<file path="src/rtl/imem_loader.sv">
// rtl/imem_loader.sv - byte-stream image loader driving the instruction-memory write port
module imem_loader #(
  parameter int ADDR_WIDTH = 8,
  parameter int CNT_WIDTH  = 16
) (
  input  logic                  clk,
  input  logic                  rst,
  input  logic                  start,
  input  logic                  in_valid,
  input  logic [7:0]            in_data,
  output logic                  in_ready,
  output logic                  wr_en,
  output logic [ADDR_WIDTH-1:0] wr_addr,
  output logic [31:0]           wr_data,
  output logic                  cpu_hold,
  output logic                  done,
  output logic                  error
);

  typedef enum logic [2:0] {
    S_IDLE, S_LEN0, S_LEN1, S_DATA, S_CSUM, S_DONE, S_ERR
  } state_t;

  // Largest legal word count: exactly fills the memory.
  localparam logic [CNT_WIDTH:0] MAX_WORDS = (CNT_WIDTH+1)'(1) << ADDR_WIDTH;

  state_t                r_state;
  state_t                w_next;
  logic [CNT_WIDTH-1:0]  r_len;
  logic [CNT_WIDTH-1:0]  r_word_cnt;
  logic [1:0]            r_byte_idx;
  logic [23:0]           r_word;
  logic [7:0]            r_csum;
  logic                  r_wr_en;
  logic [ADDR_WIDTH-1:0] r_wr_addr;
  logic [31:0]           r_wr_data;

  logic                  w_xfer;
  logic                  w_restart;
  logic                  w_last_word;
  logic                  w_len_over;
  logic [CNT_WIDTH-1:0]  w_len;

  assign w_xfer      = in_valid && in_ready;
  assign w_restart   = start && (r_state == S_IDLE || r_state == S_DONE || r_state == S_ERR);
  // Full header value as it becomes known on the LEN_HI transfer.
  assign w_len       = {in_data, r_len[7:0]};
  assign w_len_over  = {1'b0, w_len} > MAX_WORDS;
  // The counter is compared against N-1 rather than used past the last word,
  // so a full-memory image never needs the wrapped counter as an address.
  assign w_last_word = (r_byte_idx == 2'd3) && (r_word_cnt == r_len - CNT_WIDTH'(1));

  assign in_ready = (r_state == S_LEN0) || (r_state == S_LEN1) ||
                    (r_state == S_DATA) || (r_state == S_CSUM);
  assign done     = (r_state == S_DONE);
  assign error    = (r_state == S_ERR);
  assign cpu_hold = (r_state != S_DONE);
  assign wr_en    = r_wr_en;
  assign wr_addr  = r_wr_addr;
  assign wr_data  = r_wr_data;

  // State register.
  always_ff @(posedge clk or negedge rst) begin
    if (!rst) r_state <= S_IDLE;
    else      r_state <= w_next;
  end

  // Next-state decode; the stream is never stalled so every ready state advances on valid.
  always_comb begin
    w_next = r_state;
    case (r_state)
      S_IDLE:  if (start) w_next = S_LEN0;
      S_LEN0:  if (w_xfer) w_next = S_LEN1;
      S_LEN1: begin
        if (w_xfer) begin
          if (w_len_over)      w_next = S_ERR;
          else if (w_len == 0) w_next = S_CSUM;
          else                 w_next = S_DATA;
        end
      end
      S_DATA:  if (w_xfer && w_last_word) w_next = S_CSUM;
      S_CSUM:  if (w_xfer) w_next = (in_data == r_csum) ? S_DONE : S_ERR;
      S_DONE:  if (start) w_next = S_LEN0;
      S_ERR:   if (start) w_next = S_LEN0;
      default: w_next = S_IDLE;
    endcase
  end

  // Header capture, little-endian word assembly, checksum and the one-cycle write strobe.
  always_ff @(posedge clk or negedge rst) begin
    if (!rst) begin
      r_len      <= '0;
      r_word_cnt <= '0;
      r_byte_idx <= '0;
      r_word     <= '0;
      r_csum     <= '0;
      r_wr_en    <= 1'b0;
      r_wr_addr  <= '0;
      r_wr_data  <= '0;
    end else begin
      r_wr_en <= 1'b0;
      if (w_restart) begin
        r_len      <= '0;
        r_word_cnt <= '0;
        r_byte_idx <= '0;
        r_csum     <= '0;
      end else if (w_xfer) begin
        case (r_state)
          S_LEN0: r_len[7:0] <= in_data;
          S_LEN1: r_len      <= w_len;
          S_DATA: begin
            r_csum     <= r_csum ^ in_data;
            r_byte_idx <= r_byte_idx + 2'd1;
            case (r_byte_idx)
              2'd0: r_word[7:0]   <= in_data;
              2'd1: r_word[15:8]  <= in_data;
              2'd2: r_word[23:16] <= in_data;
              default: begin
                r_wr_en    <= 1'b1;
                r_wr_addr  <= r_word_cnt[ADDR_WIDTH-1:0];
                r_wr_data  <= {in_data, r_word};
                r_word_cnt <= r_word_cnt + CNT_WIDTH'(1);
              end
            endcase
          end
          default: ;
        endcase
      end
    end
  end

endmodule

</file>
<file path="config.mk">
export PLATFORM = asap7
export DESIGN_NAME = imem_loader
export DESIGN_NICKNAME = d
export VERILOG_FILES = /design/src/rtl/imem_loader.sv
export SDC_FILE = /design/constraint.sdc
export NUM_CORES = 1
export LEC_CHECK = 0
export BUFFER_PORTS_ARGS = -buffer_cell BUFx2_ASAP7_75t_R
export CORE_ASPECT_RATIO = 1.5
export CORE_UTILIZATION = 35
export CORNER = TC
export DETAILED_ROUTE_END_ITERATION = 12
export SLEW_MARGIN = 20
export SYNTH_ARGS = -nofsm -noshare
export SYNTH_HDL_FRONTEND = slang
export SYNTH_SLANG_ARGS = --single-unit
export TNS_END_PERCENT = 10
</file>
<file path="constraint.sdc">
# times in ps, capacitances in fF
create_clock -name clk -period 580 [get_ports clk]
set_clock_uncertainty 20 [all_clocks]
set_input_delay 58 -clock clk [delete_from_list [all_inputs] [get_ports clk]]
set_output_delay 58 -clock clk [all_outputs]
set_load 2 [all_outputs]
</file>
==> results, run 1 <==
- After clock tree synthesis, the setup repair step added 0 buffers.
- The worst hold path belongs to the class input pin to flip-flop.
- The worst-case clock buffer depth is 2.
- After synthesis the cells add up to 84.3 µm².
- The flow ran to the end, and the final reports show no timing, DRC or antenna violations.
- Dividing the detail-routed wire length by the instance count gives 1.94 µm.
- The remaining antenna violation count is 0.
- In this run the power density over the cells is 9150 nW/µm².
- Dividing the final minimum period by the clock period gives 81.4%.
- The analysis attributes to cell leakage a power of 62.8 nW.
- In this run, the number of DRC markers left after iteration 0 of detailed routing was 116.
- The least setup slack across all paths after layout is 108 ps.
- The final global-route overflow total is 0.
- The via count of the first global-routing pass was 5098.
- The number of storage elements in the synthesis netlist is 110.
- The filler cells instantiated in the layout total 1179.
- The cell count after synthesis is 567.
- The remaining routing DRC violations is 0.
- Subtracting the final worst setup slack from the clock period gives 472 ps.
- The final number of hold-violating endpoints is 0.
- The die is 14.7 µm wide.
- The cell area after layout is 97.5 µm².
- For this design, the sink count on the clock tree is 110.
- Global routing consumed, on the M2 layer, 13.1% of the routing resources.
- The first detailed-routing pass ran for 4 iterations.
- The headroom to the max-slew limit is 41.5%.
- For this run, the number of Yosys warnings is 1.
- Setup repair after global routing left no endpoint under its margin.
- Data on the critical path arrives at its endpoint at 505 ps.
- For this run, the register share of the synthesized area comes to 49.5%.
- The cell at the root of the clock tree is BUFx4.
- The number of buffers inserted by port buffering is 56.
- The vias per cell is 6.37.
- The initialized floorplan defines 70 standard-cell rows.
- The required arrival time at the worst endpoint is 613 ps.
- The total routing usage reported by global routing is 6.62%.
- The worst setup path is launched from a flip-flop.
- The capturing element type of the critical path is a flip-flop.
- Summing all multi-input logic gate instances after layout gives 36.6 µm².
- The library cell contributing the largest single delay on the critical path is DFFASRHQNx1.
- The share of post-route cells with drive strength above 1 is 29.6%.
- In this design, the stage delay of the slowest critical-path cell is 105 ps.
- The synthesized area divided by synthesized cell count is 0.149 µm².
- The final count of negative-setup-slack endpoints is 0.
- The I/O pin count is 57.
- The prevailing post-synth register cell is DFFASRHQNx1.
- Adding up every negative setup slack in the final design gives 0 ps.
- The total number of vias is 5456.
- The number of clock buffers added by TritonCTS is 9.
- The flip-flop and latch area is 41.7 µm².
- The worst reg2reg path startpoint is r_state[2]$_DFFE_PN0P_.
- The net total in the final layout is 724.
- The core area is 239 µm².
- For the pin with the worst max-slew slack, the measured transition is 187 ps.
- Once detailed placement completed, the half-perimeter wirelength came to 1170 µm.
- M3 is the most crowded layer.
- The largest net degree at the start of global routing is 77.
- In this run, post-CTS repair resized a total of 0 instances.
- The critical-path maximum fanout is 10.
- The tool flagged a number of max-cap violations equal to 0.
- The most critical setup path has its startpoint at r_state[2]$_DFFE_PN0P_.
- The initial cell density of the core is 35.3%.
- The total wire length after detailed routing is 1660 µm.
- The global-route wire length before repair is 2590 µm.
- The CTS H-tree depth is 3.
- The CTS tree is done.
- Traced cell by cell, the critical path runs through INVx4 > OR5x1 > OR5x1 > OR4x1 > OR4x1 > XOR2x2 > AND2x4.
- The M3 routing resource usage after global routing is 15.2%.
- For this run, asynchronously set or reset flops after synthesis account for 100%.
- The area growth from synthesis to final layout is 15.7%.
- The M4 capacity usage during global routing is 1.10%.
- For the worst-skew pair, the clock arrives at the later sink with an insertion delay of 68 ps.
- Measured along the y axis, the die boundary spans 21.0 µm.
- The fmax is 2120 MHz.
- The number of pins exceeding their max-slew limit in the final report is 0.
- The total chip power is 892 µW.
- The distinct cell type count of the synthesized netlist is 31.
- At the end of routability-driven placement, the weighted congestion stood at 0.590.
- The peak supply drop is 2.16 mV.
- The die covers 308 µm².
- The type of the worst setup path is flip-flop to flip-flop.
- After clock tree synthesis, the clock-pin slew on the worst setup and hold paths is 32 ps.
- The post-placement worst setup slack is 116 ps.
- The worst hold path startpoint is in_data[7].
- 0 antenna diodes ended up in the layout.
- The post-place instance area is 94.6 µm².
-- cells in the final DEF (no fill, tap or decap) --
| master | synthesis | final |
|---|---|---|
| DFFASRHQNx1 | 110 | 110 |
| TIEHIx1 | 1 | 110 |
| INVx1 | 62 | 62 |
| NAND2x1 | 60 | 60 |
| BUFx2 | 34 | 58 |
| OA21x2 | 53 | 53 |
| AND3x1 | 35 | 35 |
| AO21x1 | 34 | 34 |
| NOR2x1 | 22 | 22 |
| XOR2x2 | 21 | 21 |
| AND2x2 | 18 | 18 |
| XNOR2x2 | 16 | 16 |
| OR3x1 | 15 | 15 |
| OA211x2 | 12 | 12 |
| AOI21x1 | 12 | 12 |
| OR4x1 | 9 | 9 |
| BUFx4 | 0 | 9 |
| AO22x1 | 8 | 8 |
| AND4x1 | 7 | 7 |
| AND5x1 | 7 | 7 |
| OR2x2 | 6 | 6 |
| OAI21x1 | 6 | 6 |
| BUFx3 | 5 | 5 |
| OR5x1 | 3 | 3 |
| INVx5 | 0 | 3 |
| INVx4 | 2 | 2 |
| NAND3x1 | 2 | 2 |
| NOR3x1 | 2 | 2 |
| BUFx8 | 0 | 2 |
| BUFx16f | 0 | 2 |
| OA22x2 | 1 | 1 |
| AO31x2 | 1 | 1 |
| AOI22x1 | 1 | 1 |
| AND2x4 | 1 | 1 |
| CKINVDCx6p67 | 0 | 1 |
| BUFx10 | 0 | 1 |
-- kinds of logic after synthesis --
| family | after synthesis | share of synthesized area, % |
|---|---|---|
| AND/OR/NAND/NOR | 187 | 20.4 |
| flip-flops | 110 | 49.5 |
| buffers and inverters | 104 | 7.06 |
| other | 1 | 0.0519 |
| XOR/XNOR | 37 | 7.04 |
| AO/OA/AOI/OAI | 128 | 16.0 |
-- report_power, final --
part           leakage (nW)  internal, mW  switching [mW]  total (mW)
sequential             18.3         0.274          0.0656       0.339
clock                  2.42        0.0519          0.0780       0.130
combinational          42.1         0.232           0.191       0.423
-- flip-flops by register name, indices dropped and copies added, names as in the netlist --
register,flops
r_word,24
wr_en,1
r_csum,8
r_len,16
wr_addr,8
r_word_cnt,16
r_byte_idx,2
wr_data,32
r_state,3
-- final cells by class --
| class | instances | area share (%) |
|---|---|---|
| Tap cell | 140 | 4.19 |
| Sequential cell | 110 | 42.8 |
| Clock buffer | 12 | 1.51 |
| Multi-Input combinational cell | 352 | 37.5 |
| Tie cell | 110 | 4.93 |
| Timing Repair Buffer | 65 | 5.44 |
| Clock inverter | 4 | 0.673 |
| Inverter | 64 | 2.96 |
-- timing repair --
| action | 4_1_cts | 5_1_grt |
|---|---|---|
| endpoints found under the setup margin | 0 | 0 |
| hold buffers | 0 | 3 |
| endpoints found under the hold margin | 0 | 29 |
-- synth_stat cells, types with 9 or more instances --
master | count | share of area [%]
AND2x2 | 18 | 1.9
AND3x1 | 35 | 3.6
AO21x1 | 34 | 3.5
AOI21x1 | 12 | 1.7
BUFx2 | 34 | 2.9
DFFASRHQNx1 | 110 | 49
INVx1 | 62 | 3.2
NAND2x1 | 60 | 6.2
NOR2x1 | 22 | 2.3
OA211x2 | 12 | 1.7
OA21x2 | 53 | 6.4
OR3x1 | 15 | 1.6
OR4x1 | 9 | 1.1
XNOR2x2 | 16 | 3.0
XOR2x2 | 21 | 4.0
-- worst max-delay path: cells and delay by family (launching register included) --
family | cells | cell delay (ps)
flip-flops | 1 | 105
AND/OR/NAND/NOR | 5 | 266
XOR/XNOR | 1 | 37
buffers and inverters | 1 | 25
-- layer usage --
metal,vias to the layer above,wire [µm]
M4,63,95
M7,-,0
M1,2046,-
M6,0,0
M3,242,934
M2,3105,563
M5,0,65
-- stage by stage --
step,hold slack [ps],utilization [%],instances
3_5_place_dp,45.1,39.6,836
4_1_cts,5.64,40.5,852
2_1_floorplan,16.8,-,676
3_3_place_gp,40.7,39.6,836
5_1_grt,4.37,40.8,857
6_report,8.09,40.8,857
-- path summary, 6_finish.rpt --
check / cells past startpoint / endpoint / slack [ps]
max in group asynchronous: 5 / r_len[3]$_DFFE_PN0P_ / 426
setup reg to reg: 7 / r_word_cnt[15]$_DFFE_PN0P_ / 108
hold / removal: 2 / r_word[7]$_DFFE_PN0P_ / 8
min in group asynchronous: 4 / wr_data[24]$_DFFE_PN0P_ / 10
setup / recovery: 7 / r_word_cnt[15]$_DFFE_PN0P_ / 108
hold reg to reg: 1 / wr_addr[0]$_DFFE_PN0P_ / 43
No activity file was read; power rests on OpenSTA's default activity.
==> run 2: changes to the inputs <==
==> constraint.sdc (replaced) <==
# times in ps, capacitances in fF
create_clock -name clk -period 460 [get_ports clk]
set_clock_uncertainty 20 [all_clocks]
set_input_delay 46 -clock clk [delete_from_list [all_inputs] [get_ports clk]]
set_output_delay 46 -clock clk [all_outputs]
set_load 2 [all_outputs]
==> run 2 against run 1 <==
- power up 25%
- global-route usage up 0.29 points
- first-iteration DRC count up 22%
- combinational power up 30%
- utilization up 0.28 points
- via count up 1.6%
- die area unchanged
- critical path type unchanged
==> results, run 2 (same netlist as run 1, synthesis figures left out) <==
- The number of buffers inserted by port buffering is 56 (unchanged).
- The post-place instance area is 95.5 µm² (was 94.6 µm²).
- The least setup slack across all paths after layout came to 39.6 ps (was 108 ps).
- The proportion of power drawn by flip-flops and latches was 37.4% (was 38.0%).
- The initial cell density of the core is 35.3% (unchanged).
- The final hold slack is 9.28 ps (was 8.09 ps).
- The cell row count is 70 (unchanged).
- The worst hold path class is input pin to async pin (was input pin to flip-flop).
- The share of post-route cells with drive strength above 1 came to 31.1% (was 29.6%).
- The type of the worst setup path is flip-flop to flip-flop (unchanged).
- The CTS tree is done (unchanged).
- The total of hold buffers inserted after clock tree synthesis is 9 (was 0).
- The first-pass detailed-route iteration total was 4 (unchanged).
- The insertion delay of the later-clocked pin in the worst-skew pair is 68 ps (about the same).
- The shortest period the worst path allows is 420 ps (was 472 ps).
- The fmax is 2380 MHz (was 2120 MHz).
- The total number of vias is 5543 (was 5456).
- The final estimated routing congestion in global placement was 0.576 (was 0.590).
- The CTS sink count was 110 (unchanged).
- The internal cell power is 697 µW (was 557 µW).
- The M2 routed wirelength after detailed routing came to 552 µm (was 563 µm).
- The actual slew at the worst max-slew pin is 151 ps (was 187 ps).
- The capturing element type of the critical path is a flip-flop (unchanged).
- The final standard cell utilization of the core is 41.1% (was 40.8%).
- The cell area after layout is 98.2 µm² (was 97.5 µm²).
- The M4 routed wirelength is 101 µm (was 95 µm).
- The areal power density over the cells was 11400 nW/µm² (was 9150 nW/µm²).
- The reported net switching power is 419 µW (was 335 µW).
- The instance count after placement with tap cells included is 845 (was 836).
- The final number of hold-violating endpoints came to 0 (unchanged).
- The required arrival time at the worst endpoint was 492 ps (was 613 ps).
- The total negative slack is 0 ps (unchanged).
- The switching power as a share of total power is 37.6% (was 37.5%).
- The number of DRC violations after detailed-routing iteration 0 is 142 (was 116).
- The M3 routed wirelength is 985 µm (was 934 µm).
- The area growth from synthesis to final layout is 16.5% (was 15.7%).
- The clock slew at the register clock pins of the worst setup and hold paths is 32 ps (about the same).
- The final global-route overflow total came to 0 (unchanged).
- The arrival time at the worst endpoint was 452 ps (was 505 ps).
- The total routing usage reported by global routing is 6.91% (was 6.62%).
- The post-placement worst setup slack is 46.5 ps (was 116 ps).
- Most used cells in the layout excluding fill and tap cells: DFFASRHQNx1, TIEHIx1, BUFx2 (was DFFASRHQNx1, TIEHIx1, INVx1).
- Result of the run: finished, final reports clean (unchanged).
- The post-cts resize count is 0 (unchanged).
- The part of the power in combinational logic is 49.5% (was 47.4%).
- The number of flip-flops under the largest register name is 32 (unchanged).
- The portion of the clock cycle consumed by the worst path in the final layout was 91.4% (was 81.4%).
- The antenna cell count is 0 (unchanged).
- The number of pins exceeding their max-slew limit in the final report is 0 (unchanged).
- The reported leakage power came to 64.1 nW (was 62.8 nW).
- The remaining antenna violation count is 0 (unchanged).
- The area of the die is 308 µm² (unchanged).
- The CTS H-tree depth was 3 (unchanged).
- The worst-case clock buffer depth came to 2 (unchanged).
- The number of non-filler instances in the completed layout is 873 (was 857).
- The I/O pin count came to 57 (unchanged).
- The TritonCTS buffer count is 9 (unchanged).
- The core area was 239 µm² (unchanged).
- The remaining routing DRC violations is 0 (unchanged).
- The total chip power is 1.12 mW (was 892 µW).
- The net total in the final layout is 740 (was 724).
- The die outline height is 21.0 µm (unchanged).
- The vias per cell came to 6.35 (was 6.37).
- The final count of negative-setup-slack endpoints is 0 (unchanged).
- The via count of the first global-routing pass is 5289 (was 5098).
- The max-capacitance violation count is 0 (unchanged).
- The clock network fraction of total power came to 13.1% (was 14.6%).
- The count of buffers added by post-CTS timing repair for setup is 0 (unchanged).
- The headroom to the max-slew limit was 52.7% (was 41.5%).
- The global-route wire length before repair is 2690 µm (was 2590 µm).
- The total wire length after detailed routing was 1700 µm (was 1660 µm).
- The average routed wire per standard cell was 1.94 µm (about the same).
- The half-perimeter wire length after detailed placement is 1230 µm (was 1170 µm).
- The cell at the root of the clock tree is BUFx4 (unchanged).
- The peak supply drop is 2.36 mV (was 2.16 mV).
- The type of origin of the critical path was a flip-flop (unchanged).
- Setup repair after global routing missed its margin: no (unchanged).
- The die span in x is 14.7 µm (unchanged).
- The critical-path maximum fanout is 6 (was 10).
- The largest net degree at the start of global routing is 69 (was 77).
run 2: cell types whose count changed in the layout (fill, tap and decap cells not counted):
cell          before  now
BUFx8              2    0
INVx4              2    3
BUFx6f             0    2
BUFx16f            2    1
INVx5              3    2
BUFx3              5   12
CKINVDCx6p67       1    0
BUFx2             58   68
INVx3              0    1
run 2: worst max-delay path, stage by stage (launching register included):
cell and delay [ps]:
DFFASRHQNx1 76, OR4x1 49, OR3x1 32, OR5x1 66, OR4x1 57, OR4x1 47, XOR2x2 37, AND2x4 18
run 2: cell type report:
| class | count | area [µm²] |
|---|---|---|
| well taps | 140 | 4.08 |
| repair buffers | 81 | 6.47 |
| clock inverters | 4 | 0.365 |
| multi-input cells | 352 | 36.6 |
| tie cells | 110 | 4.81 |
| inverters | 64 | 2.89 |
| clock buffers | 12 | 1.27 |
| fillers | 1191 | 141 |
| flip-flops and latches | 110 | 41.7 |
run 2: final timing paths:
check / from / slack, ps / cells after the start / end
max in group asynchronous: rst / 275 / 6 / wr_data[3]$_DFFE_PN0P_
worst max register to register: r_word_cnt[5]$_DFFE_PN0P_ / 40 / 7 / r_word_cnt[15]$_DFFE_PN0P_
worst min register to register: wr_addr[0]$_DFFE_PN0P_ / 39 / 1 / wr_addr[0]$_DFFE_PN0P_
min in group clk: in_data[5] / 16 / 3 / r_word[5]$_DFFE_PN0P_
worst min-delay path: rst / 9 / 4 / r_word[5]$_DFFE_PN0P_
worst max-delay path: r_word_cnt[5]$_DFFE_PN0P_ / 40 / 7 / r_word_cnt[15]$_DFFE_PN0P_
run 2: routing by layer:
layer  part of all wire, %  vias to the layer above  global-route usage (%)
M7                       0                        -                       0
M6                       0                        0                       0
M5                     3.2                        0                    2.28
M4                     6.0                       60                    1.18
M3                      58                      234                    16.5
M2                      33                     3171                    13.2
M1                       -                     2078                       -
run 2: power by group through the flow:
stage / clock [mW] / combinational, mW / sequential, mW
5_1_grt: 0.156 / 0.577 / 0.423
2_1_floorplan: 0 / 0.483 / 0.412
6_report: 0.147 / 0.552 / 0.417
3_3_place_gp: 0 / 0.539 / 0.425
4_1_cts: 0.149 / 0.550 / 0.418
3_5_place_dp: 0 / 0.546 / 0.425
==> run 3: changes to the inputs <==
--- a/config.mk
+++ b/config.mk
@@ -5,6 +5,7 @@
 export SDC_FILE = /design/constraint.sdc
 export NUM_CORES = 1
 export LEC_CHECK = 0
+export ABC_AREA = 1
 export BUFFER_PORTS_ARGS = -buffer_cell BUFx2_ASAP7_75t_R
 export CORE_ASPECT_RATIO = 1.5
 export CORE_UTILIZATION = 35
==> run 3 against run 2 <==
- largest cell class unchanged
- sequential share of layout area is 2.7 points lower
- utilization is 0.12 points higher
- power is 16% higher
- cell count is 12% higher
- largest power group unchanged
- wire length is 4.0% higher
- count of clock-buffer cells in the layout stayed put
- combinational power is 39% higher
- area after synthesis is 7.2% higher
- first-iteration DRC count is 9.9% lower
- global-route usage is 0.20 points lower
- register-to-register slack better by 28 ps
==> results, run 3 <==
- The I/O pin count came to 57 (unchanged).
- The most common cell in the netlist is INVx1 (was DFFASRHQNx1).
- The global-route wire length before repair is 2810 µm (was 2690 µm).
- The worst-case clock buffer depth is 2 (unchanged).
- The M3 routed wirelength is 1020 µm (was 985 µm).
- The total chip power was 1.29 mW (was 1.12 mW).
- Setup repair after global routing missed its margin: no (unchanged).
- The share of synthesized flip-flops with an asynchronous set or reset is 100% (unchanged).
- The headroom to the max-slew limit is 53.3% (was 52.7%).
- The half-perimeter wire length after detailed placement was 1320 µm (was 1230 µm).
- The total number of vias is 5838 (was 5543).
- The least setup slack across all paths after layout came to 67.9 ps (was 39.6 ps).
- The type of the worst setup path is flip-flop to flip-flop (unchanged).
- The total negative slack is 0 ps (unchanged).
- The area share of the largest cell type after synthesis is 46.1% (was 49.5%).
- The die span in x was 15.1 µm (was 14.7 µm).
- The prevailing post-synth register cell is DFFASRHQNx1 (unchanged).
- Most used cells in the layout excluding fill and tap cells: INVx1, DFFASRHQNx1, TIEHIx1 (was DFFASRHQNx1, TIEHIx1, BUFx2).
- The arrival time at the worst endpoint is 423 ps (was 452 ps).
- The insertion delay of the later-clocked pin in the worst-skew pair is 69 ps (was 68 ps).
- The end of the worst register-to-register path is r_state[0]$_DFFE_PN0P_ (was r_word_cnt[15]$_DFFE_PN0P_).
- Commonest cells in the synthesized netlist: INVx1, DFFASRHQNx1, NOR2x1 (was DFFASRHQNx1, INVx1, NAND2x1).
- The distinct cell type count of the synthesized netlist came to 30 (was 31).
- The initial cell density of the core is 35.6% (was 35.3%).
- The clock network fraction of total power is 11.1% (was 13.1%).
- The M4 routed wirelength is 71 µm (was 101 µm).
- Top cells by area in the synthesized netlist: DFFASRHQNx1, NOR2x1, NAND2x1 (was DFFASRHQNx1, OA21x2, NAND2x1).
- The leading cell type in the layout, fill and taps excluded is INVx1.
- The cell area after layout came to 105 µm² (was 98.2 µm²).
- The library cell contributing the largest single delay on the critical path is DFFASRHQNx1 (unchanged).
- The fill cell instance count of the final layout is 1336 (was 1191).
- The register-to-register setup slack is 68 ps (was 40 ps).
- The post-placement worst setup slack came to 71.4 ps (was 46.5 ps).
- The number of pins exceeding their max-slew limit in the final report is 0 (unchanged).
- The flip-flop and latch area is 41.7 µm² (unchanged).
- The remaining antenna violation count is 0 (unchanged).
- The total routing usage reported by global routing came to 6.71% (was 6.91%).
- The cell count after synthesis came to 660 (was 567).
- The fmax is 2550 MHz (was 2380 MHz).
- The portion of the post-synthesis area used by sequential elements is 46.1% (was 49.5%).
- The cell at the root of the clock tree is BUFx4 (unchanged).
- The delay of the slowest cell on the worst path is 87 ps (was 76 ps).
- The TritonCTS buffer count is 9 (unchanged).
- The first-pass detailed-route iteration total is 4 (unchanged).
- The via count of the first global-routing pass came to 5505 (was 5289).
- The number of flip-flops under the largest register name was 32 (unchanged).
- The CTS H-tree depth is 3 (unchanged).
- The core area came to 254 µm² (was 239 µm²).
- The M2 routed wirelength after detailed routing is 627 µm (was 552 µm).
- The number of DRC violations after detailed-routing iteration 0 was 128 (was 142).
- The required arrival time at the worst endpoint was 491 ps (was 492 ps).
- The area growth from synthesis to final layout came to 15.9% (was 16.5%).
- The reported leakage power is 73.6 nW (was 64.1 nW).
- CP Cell Sequence: NAND2x2 > NOR2x2 > NAND2x2 > NAND2x1 > AOI21x1 > INVx1 > NAND2x1 > NOR2x1 > NAND2x1 > NOR2x1 > AOI21x1 > OAI21x1 > NAND2x2 (was OR4x1 > OR3x1 > OR5x1 > OR4x1 > OR4x1 > XOR2x2 > AND2x4).
- The CTS tree is done (unchanged).
- The reported net switching power is 591 µW (was 419 µW).
- The final global-route overflow total is 0 (unchanged).
- The net total in the final layout is 843 (was 740).
- The vias per cell is 5.96 (was 6.35).
- The clock slew at the register clock pins of the worst setup and hold paths came to 31 ps (was 32 ps).
- The remaining routing DRC violations is 0 (unchanged).
- The area of the die is 328 µm² (was 308 µm²).
- The share of post-route cells with drive strength above 1 was 22.1% (was 31.1%).
- The max-capacitance violation count is 0 (unchanged).
- The areal power density over the cells is 12300 nW/µm² (was 11400 nW/µm²).
- The worst-case reg-to-reg path depth is 13 (was 7).
- The critical-path maximum fanout is 8 (was 6).
- The number of storage elements in the synthesis netlist is 110 (unchanged).
- The total number of yosys warnings is 1 (unchanged).
- The die outline height is 21.7 µm (was 21.0 µm).
- The antenna cell count was 0 (unchanged).
- The capturing element type of the critical path is a flip-flop (unchanged).
- The cell taking the most area after synthesis is DFFASRHQNx1 (unchanged).
- The number of buffers inserted by port buffering was 56 (unchanged).
- The largest net degree at the start of global routing is 57 (was 69).
- The peak supply drop is 2.45 mV (was 2.36 mV).
- The final hold slack came to 4.28 ps (was 9.28 ps).
- The part of the power in combinational logic is 59.1% (was 49.5%).
- The multi-input logic area is 41.7 µm² (was 36.6 µm²).
- The total wire length after detailed routing is 1760 µm (was 1700 µm).
- The worst hold path class is input pin to async pin (unchanged).
- The final number of hold-violating endpoints was 0 (unchanged).
- The post-cts resize count is 0 (unchanged).
- The switching power as a share of total power is 45.7% (was 37.6%).
- The shortest period the worst path allows is 392 ps (was 420 ps).
- The actual slew at the worst max-slew pin was 149 ps (was 151 ps).
- The synthesized cell area was 90.4 µm² (was 84.3 µm²).
- The cell row count is 72 (was 70).
- The synthesized area divided by synthesized cell count is 0.137 µm² (was 0.149 µm²).
- The final count of negative-setup-slack endpoints is 0 (unchanged).
- The post-place instance area came to 102 µm² (was 95.5 µm²).
- The internal cell power is 702 µW (was 697 µW).
- The type of origin of the critical path is a flip-flop (unchanged).
- The final estimated routing congestion in global placement was 0.565 (was 0.576).
- The worst reg2reg path startpoint was r_len[1]$_DFFE_PN0P_ (was r_word_cnt[5]$_DFFE_PN0P_).
- The CTS sink count came to 110 (unchanged).
- Result of the run: finished, final reports clean (unchanged).
- The portion of the clock cycle consumed by the worst path in the final layout is 85.2% (was 91.4%).
- The average routed wire per standard cell is 1.80 µm (was 1.94 µm).
- The proportion of power drawn by flip-flops and latches was 29.7% (was 37.4%).
## run 3: changes by cell type after synthesis, moves of 10 or more
cell,previous run,this run
AO21x1,34,64
INVx1,62,114
OAI21x1,6,19
OA21x2,53,31
XNOR2x2,16,2
NOR2x1,22,85
BUFx2,34,24
## run 3: kinds of logic (layout without fill, tap and decap cells)
kind of cell,count (synthesis),in the layout,share of synthesized area [%]
buf+inv,141,208,7.69
simple gates,234,234,24.3
compound gates,141,141,16.0
flops,110,110,46.1
other cells,1,110,0.0484
xor+xnor,33,33,5.90
## run 3: final cells by class
| cell class | count | area share, % |
|---|---|---|
| clock inverter | 4 | 0.376 |
| clock buffer | 12 | 1.09 |
| tap | 144 | 4.01 |
| timing repair buffer | 76 | 5.47 |
| tie | 110 | 4.59 |
| multi-input combinational | 408 | 39.8 |
| sequential | 110 | 39.8 |
| inverter | 116 | 4.90 |
## run 3: per-stage QoR
| step | cells | utilization [%] |
|---|---|---|
| 4_1_cts | 980 | 41.2 |
| 3_5_place_dp | 952 | 40.3 |
| 5_1_grt | 980 | 41.2 |
| 3_3_place_gp | 952 | 40.3 |
| 6_report | 980 | 41.2 |
| 2_1_floorplan | 769 | - |
## run 3: timing repair
| item | CTS | global route |
|---|---|---|
| setup buffers | 0 | 0 |
| hold buffers | 12 | 0 |
| endpoints found under the hold margin | 63 | 0 |
## run 3: routing by layer
| layer | track usage (%) | vias up | part of all wire [%] |
|---|---|---|---|
| M7 | 0 | - | 0 |
| M6 | 0 | 0 | 0 |
| M5 | 1.83 | 0 | 2.3 |
| M4 | 1.10 | 42 | 4.0 |
| M3 | 15.8 | 166 | 58 |
| M2 | 13.4 | 3335 | 36 |
| M1 | - | 2295 | - |
## run 3: worst max path at each step
| stage | from | to | slack [ps] | cells after the start |
|---|---|---|---|---|
| after floorplan | r_len[1]$_DFFE_PN0P_ | r_state[0]$_DFFE_PN0P_ | 96 | 13 |
| after global placement | r_len[1]$_DFFE_PN0P_ | r_state[0]$_DFFE_PN0P_ | 76 | 13 |
| after detailed placement | r_len[1]$_DFFE_PN0P_ | r_state[0]$_DFFE_PN0P_ | 71 | 13 |
| after CTS | r_len[1]$_DFFE_PN0P_ | r_state[0]$_DFFE_PN0P_ | 67 | 13 |
| after global routing | r_len[1]$_DFFE_PN0P_ | r_state[0]$_DFFE_PN0P_ | 54 | 13 |
| final | r_len[1]$_DFFE_PN0P_ | r_state[0]$_DFFE_PN0P_ | 68 | 13 |
## run 3: critical path, delay by kind of cell (launching register included)
kind | cells | cell delay, ps
and+or+nand+nor | 9 | 196
DFF | 1 | 87
AOI/OAI and AO/OA | 3 | 55
buffers and inverters | 1 | 13
## run 3: power groups by stage
| stage | Combinational, mW | Clock (mW) | Sequential (mW) |
|---|---|---|---|
| after floorplan | 0.684 | 0 | 0.381 |
| after global placement | 0.761 | 0 | 0.393 |
| after detailed placement | 0.764 | 0 | 0.392 |
| after CTS | 0.768 | 0.146 | 0.385 |
| after global routing | 0.803 | 0.153 | 0.390 |
| final | 0.765 | 0.144 | 0.384 |
